`src/rtl/parity_block_engine_pkg.sv`:
```
// Shared types and default sizing for the parity block engine.
package parity_block_pkg;

  localparam int DEF_DATA_WIDTH = 8;
  localparam int DEF_MAX_WORDS  = 16;

  typedef enum logic [1:0] {
    PB_IDLE = 2'd0,
    PB_RUN  = 2'd1,
    PB_DONE = 2'd2
  } pb_state_t;

endpackage

```
`src/rtl/parity_block_engine_lane.sv`:
```
// One bit of the parity datapath: last-beat parity and running column parity.
// clear has priority over load so a start in the same cycle always wins.
module parity_lane (
  input  logic clk,
  input  logic rst_n,
  input  logic clear,
  input  logic load,
  input  logic a,
  input  logic b,
  output logic byte_par,
  output logic col_par,
  output logic col_next
);

  // Value the column flop will hold after this edge (used for word parity on DONE entry).
  always_comb begin
    col_next = col_par;
    if (clear) begin
      col_next = 1'b0;
    end else if (load) begin
      col_next = col_par ^ a ^ b;
    end else begin
      col_next = col_par;
    end
  end

  // Lane flops: clear on start, update on accepted beat, otherwise hold.
  always_ff @(posedge clk or negedge rst_n) begin
    if (!rst_n) begin
      byte_par <= 1'b0;
      col_par  <= 1'b0;
    end else if (clear) begin
      byte_par <= 1'b0;
      col_par  <= 1'b0;
    end else if (load) begin
      byte_par <= a ^ b;
      col_par  <= col_next;
    end else begin
      byte_par <= byte_par;
      col_par  <= col_par;
    end
  end

endmodule

```
`src/rtl/parity_block_engine.sv`:
```
// Burst parity engine: accepts len word pairs over valid/ready, accumulates
// column parity and reports a reduced word parity with a one-cycle done.
// Optional self-check against an expected column parity: PARITY_BLOCK_CHECK_EN.
module parity_block_engine
  import parity_block_pkg::*;
#(
  parameter  int DATA_WIDTH = DEF_DATA_WIDTH,
  parameter  int MAX_WORDS  = DEF_MAX_WORDS,
  localparam int CNT_W      = $clog2(MAX_WORDS + 1)
) (
  input  logic                  clk,
  input  logic                  rst_n,
  input  logic                  start,
  input  logic [CNT_W-1:0]      num_words,
  input  logic                  odd_mode,
  input  logic                  in_valid,
  output logic                  in_ready,
  input  logic [DATA_WIDTH-1:0] byte_a,
  input  logic [DATA_WIDTH-1:0] byte_b,
  output logic [DATA_WIDTH-1:0] byte_parity,
  output logic [DATA_WIDTH-1:0] col_parity,
  output logic                  word_parity,
  output logic [CNT_W-1:0]      beat_count,
  output logic                  busy,
`ifdef PARITY_BLOCK_CHECK_EN
  input  logic [DATA_WIDTH-1:0] exp_parity,
  output logic                  parity_err,
`endif
  output logic                  done
);

  localparam logic [CNT_W-1:0] MAX_LEN  = CNT_W'(MAX_WORDS);
  localparam logic [CNT_W-1:0] CNT_ZERO = {CNT_W{1'b0}};
  localparam logic [CNT_W-1:0] CNT_ONE  = {{(CNT_W-1){1'b0}}, 1'b1};

  // Reduced parity of a vector, inverted when odd parity is requested.
  function automatic logic reduce_parity(input logic [DATA_WIDTH-1:0] v, input logic odd);
    return (^v) ^ odd;
  endfunction

  pb_state_t             state;
  pb_state_t             next_state;
  logic [CNT_W-1:0]      len;
  logic [CNT_W-1:0]      len_in;
  logic                  odd_mode_q;
  logic                  odd_sel;
  logic                  start_acc;
  logic                  accept;
  logic                  last_beat;
  logic [DATA_WIDTH-1:0] col_next;

  assign in_ready  = (state == PB_RUN);
  assign accept    = in_valid && in_ready;
  assign start_acc = (state == PB_IDLE) && start;

  // Clamp the requested length and pick the parity sense valid for this edge.
  always_comb begin
    len_in    = (num_words > MAX_LEN) ? MAX_LEN : num_words;
    odd_sel   = (state == PB_IDLE) ? odd_mode : odd_mode_q;
    last_beat = accept && (beat_count == (len - CNT_ONE));
  end

  // Next-state logic; start is only honoured in IDLE.
  always_comb begin
    next_state = state;
    case (state)
      PB_IDLE: begin
        if (start_acc) begin
          next_state = (len_in == CNT_ZERO) ? PB_DONE : PB_RUN;
        end else begin
          next_state = PB_IDLE;
        end
      end
      PB_RUN: begin
        if (last_beat) begin
          next_state = PB_DONE;
        end else begin
          next_state = PB_RUN;
        end
      end
      PB_DONE: next_state = PB_IDLE;
      default: next_state = PB_IDLE;
    endcase
  end

  // State, burst configuration, beat counter and registered status outputs.
  always_ff @(posedge clk or negedge rst_n) begin
    if (!rst_n) begin
      state       <= PB_IDLE;
      len         <= CNT_ZERO;
      odd_mode_q  <= 1'b0;
      beat_count  <= CNT_ZERO;
      word_parity <= 1'b0;
      busy        <= 1'b0;
      done        <= 1'b0;
    end else begin
      state <= next_state;
      busy  <= (next_state != PB_IDLE);
      done  <= (next_state == PB_DONE);
      if (start_acc) begin
        len        <= len_in;
        odd_mode_q <= odd_mode;
        beat_count <= CNT_ZERO;
      end else if (accept) begin
        beat_count <= beat_count + CNT_ONE;
      end else begin
        beat_count <= beat_count;
      end
      if (next_state == PB_DONE) begin
        word_parity <= reduce_parity(col_next, odd_sel);
      end else begin
        word_parity <= word_parity;
      end
    end
  end

  // Bit-sliced parity datapath.
  for (genvar i = 0; i < DATA_WIDTH; i++) begin : g_lane
    parity_lane u_lane (
      .clk      (clk),
      .rst_n    (rst_n),
      .clear    (start_acc),
      .load     (accept),
      .a        (byte_a[i]),
      .b        (byte_b[i]),
      .byte_par (byte_parity[i]),
      .col_par  (col_parity[i]),
      .col_next (col_next[i])
    );
  end

`ifdef PARITY_BLOCK_CHECK_EN
  logic [DATA_WIDTH-1:0] exp_parity_q;
  logic [DATA_WIDTH-1:0] exp_sel;

  // Expected parity in force for this edge (fresh value on a zero-length start).
  always_comb begin
    exp_sel = (state == PB_IDLE) ? exp_parity : exp_parity_q;
  end

  // Latch expectation on start; flag a mismatch on DONE entry, clear on next start.
  always_ff @(posedge clk or negedge rst_n) begin
    if (!rst_n) begin
      exp_parity_q <= {DATA_WIDTH{1'b0}};
      parity_err   <= 1'b0;
    end else begin
      if (start_acc) begin
        exp_parity_q <= exp_parity;
      end else begin
        exp_parity_q <= exp_parity_q;
      end
      if (next_state == PB_DONE) begin
        parity_err <= (col_next != exp_sel);
      end else if (start_acc) begin
        parity_err <= 1'b0;
      end else begin
        parity_err <= parity_err;
      end
    end
  end
`endif

endmodule

```
`config.mk`:
```
export PLATFORM = asap7
export DESIGN_NAME = parity_block_engine
export DESIGN_NICKNAME = d
export VERILOG_FILES = /design/src/rtl/parity_block_engine_pkg.sv /design/src/rtl/parity_block_engine_lane.sv /design/src/rtl/parity_block_engine.sv
export SDC_FILE = /design/constraint.sdc
export NUM_CORES = 1
export LEC_CHECK = 0
export ABC_AREA = 1
export BUFFER_PORTS_ARGS = -buffer_cell BUFx4_ASAP7_75t_R
export CAP_MARGIN = 20
export CORE_ASPECT_RATIO = 0.7
export CORE_UTILIZATION = 55
export CORNER = WC
export DETAILED_ROUTE_END_ITERATION = 10
export PLACE_DENSITY = 0.9
export REMOVE_ABC_BUFFERS = 1
export SYNTH_ARGS = -nofsm -noshare
export SYNTH_HDL_FRONTEND = slang
export SYNTH_SLANG_ARGS = --single-unit
```
`constraint.sdc`:
```
# times in ps, capacitances in fF
create_clock -name clk -period 590 [get_ports clk]
set_clock_uncertainty 10 [all_clocks]
set_input_delay 88.5 -clock clk [delete_from_list [all_inputs] [get_ports clk]]
set_output_delay 88.5 -clock clk [all_outputs]
set_load 0.5 [all_outputs]
```
==> results.toml <==
[timing]
fin_crit_ps = 535
finalSetupViolCount = 0
min_period_over_period_pct = 90.7
tns_ps = 0
rsz0062_at_grt = "false"
slew_viol_final = 0
hold_viol = 0
tightest_slew_ps = 121
relSlewSlack_pct = 62.2
max_freq_ghz = 1.87
hold_slack_ps = 10.5

[run]
maxCapViolCount = 0

[die]
dieArea_um2 = 86.9
core_area_um2 = 51.6
die_h_um = 8.10
start_util_pct = 56.7
dieWidth_um = 10.7
ios = 51
rows = 22

[routing]
wl_per_cell_um = 1.59
drtIter0Drc = 70
drc = 0
drt_wl_total_um = 508
num_vias = 1909
dr.pass1.iters = 2
viasPerCell = 5.98
ant_nets = 0

[synthesis]
synth-compound-area-share_pct = 13.2
async_flop_share_pct = 100
synth_cell_types = 28
synth_xor_area_share_pct = 15.4
synthAdderAreaFrac_pct = 0
netlist_instances = 208
ys.flop_type = "DFFASRHQNx1"
avgSynthCellArea_um2 = 0.141
ys_seq_elements = 31
synth_comb_area_leader = "simple AND/OR/NAND/NOR gates"
yosysSeqAreaShare_pct = 40.1
mappedNetlistArea_um2 = 29.3
yosysWarnings = 1
synth_simple_gate_area_share_pct = 18.8

[cells_and_area]
multi_input_area_um2 = 13.9
register_area_um2 = 11.8
final_cell_mix = "BUFx4 (50), INVx1 (33), DFFASRHQNx1 (31), TIEHIx1 (31), NOR2x1 (20)"
area_growth_pct = 22.3
layout_commonest_cell = "BUFx4"
fin_cells = 319
finalInstanceArea_um2 = 35.8
fillCellCount = 244
antenna_cells = 0
final_layout_size_suffix_gt1_share_pct = 37.5
nets = 301

[critical_path]
cp.required_ps = 626
cp.arrival_ps = 571
critPathMaxFanout = 12
setup.worst_path.start_class = "flip-flop"
crit_type = "flip-flop to flip-flop"
cp-end-kind = "flip-flop"

[grt]
grt_start_max_net_pins = 32
grt_pass1_vias = 1860
grt_pass1_wl_um = 825
gr-total-overflow = 0
grtUsageTotal_pct = 7.43

[power]
p_per_area_nw_per_um2 = 9110
power_switching_mw = 0.127
clkPwrFrac_pct = 7.7
power_mw = 0.326
vdd_drop_max_v = 0.00421
intPower_mw = 0.199
switching_share_pct = 39.0
pwr-share-seq_pct = 28.8
p_leak_nw = 337
pwr-share-comb_pct = 63.5

[outcome]
status = "complete, no violations"

[clocking]
root_buffer = "BUFx2"
hold_buffers = 0
cts_tree = "done"
cts_max_path_buffers = 2
clkTransAtPathRegs_ps = 48
cts-resized-gates = 0
worstSkewPairLatency_ps = 74
clkSinkCount = 31
cts_buffers = 5
h-tree-depth = 2
cts_setup_buffers = 0

[placement]
gp_congestion = 0.513
dp_hpwl_um = 425
post-place-cells = 312
postPlaceCellArea_um2 = 35.3
port-buffer-count = 50

[hold_path]
hp-class = "input port to asynchronous set/reset pin"
[flip-flops by register name, summed over array words and instances, names as in the netlist]
register / flops
g_lane.u_lane.byte_par: 8
g_lane.u_lane.col_par: 8
beat_count: 5
len: 5
busy: 1
done: 1
odd_mode_q: 1
state: 1
word_parity: 1
[metrics by stage]
stage | setup WS (ps) | util (%)
final | 54.8 | 69.3
after global routing | 35.9 | 69.3
after CTS | 54.6 | 69.3
after detailed placement | 59.7 | 68.4
after global placement | 79.6 | 68.4
after floorplan | 63.6 | -
[final cells by class]
cell class / instances / area share, %
flip-flops and latches: 31 / 32.8
well taps: 44 / 3.58
multi-input cells: 116 / 38.8
clock inverters: 1 / 0.204
inverters: 37 / 4.72
tie cells: 31 / 3.79
clock buffers: 6 / 1.22
repair buffers: 53 / 14.9
[per-layer routing]
layer  routed length [µm]  global-route usage [%]  up-vias  share of wire, %
M7                      0                       0        -                 0
M6                      0                       0        0                 0
M5                     21                    1.71        0               4.1
M4                     65                    3.51       30                13
M3                    245                    14.8      159                48
M2                    176                    16.4      992                35
M1                      -                       -      728                 -
[path summary, 6_finish.rpt]
path | from | end | slack, ps | cells past startpoint
min in group clk | num_words[0] | len[0] | 38 | 2
worst max register to register | done | word_parity | 55 | 10
max in group asynchronous | rst_n | g_lane[0].u_lane.col_par | 509 | 1
worst max-delay path | done | word_parity | 55 | 10
worst min-delay path | rst_n | len[4] | 11 | 1
worst min register to register | len[4] | len[4] | 81 | 1
[worst max-delay path: stages, from the launching register on]
cell,delay (ps)
DFFASRHQNx1,141
NAND3x2,60
BUFx3,66
NAND3x1,26
OAI21x1,23
XNOR2x2,68
NOR2x1,21
OAI21x1,23
NAND2x1,27
AOI21x1,18
AOI21x1,20
[power by group through the flow]
stage          combinational [mW]  sequential (mW)  clock (mW)
2_1_floorplan               0.152           0.0937           0
3_3_place_gp                0.203           0.0951           0
3_5_place_dp                0.208           0.0955           0
4_1_cts                     0.208           0.0943      0.0250
5_1_grt                     0.217           0.0955      0.0263
6_report                    0.207           0.0941      0.0250
[logic make-up (layout without fill, tap and decap cells)]
kind of cell              count (synthesis)  after routing
and+or+nand+nor                          53             53
AOI/OAI and AO/OA                        35             35
other                                     1             31
DFF                                      31             31
xor gates and xnor gates                 28             28
buffers and inverters                    60             97
[cell usage after synthesis (all sizes together) (5+ instances only)]
cell / number / area share (%)
BUF: 23 / 6.5
AND3: 6 / 1.8
OAI21: 8 / 3.2
XOR2: 19 / 10
DFFASRHQN: 31 / 40
AO21: 8 / 2.4
AOI21: 5 / 2.0
NOR2: 20 / 6.0
OA21: 5 / 1.7
NAND2: 10 / 3.0
INV: 37 / 5.8
NAND3: 7 / 4.7
XNOR2: 9 / 5.0
(Power assumes the default switching activity.)
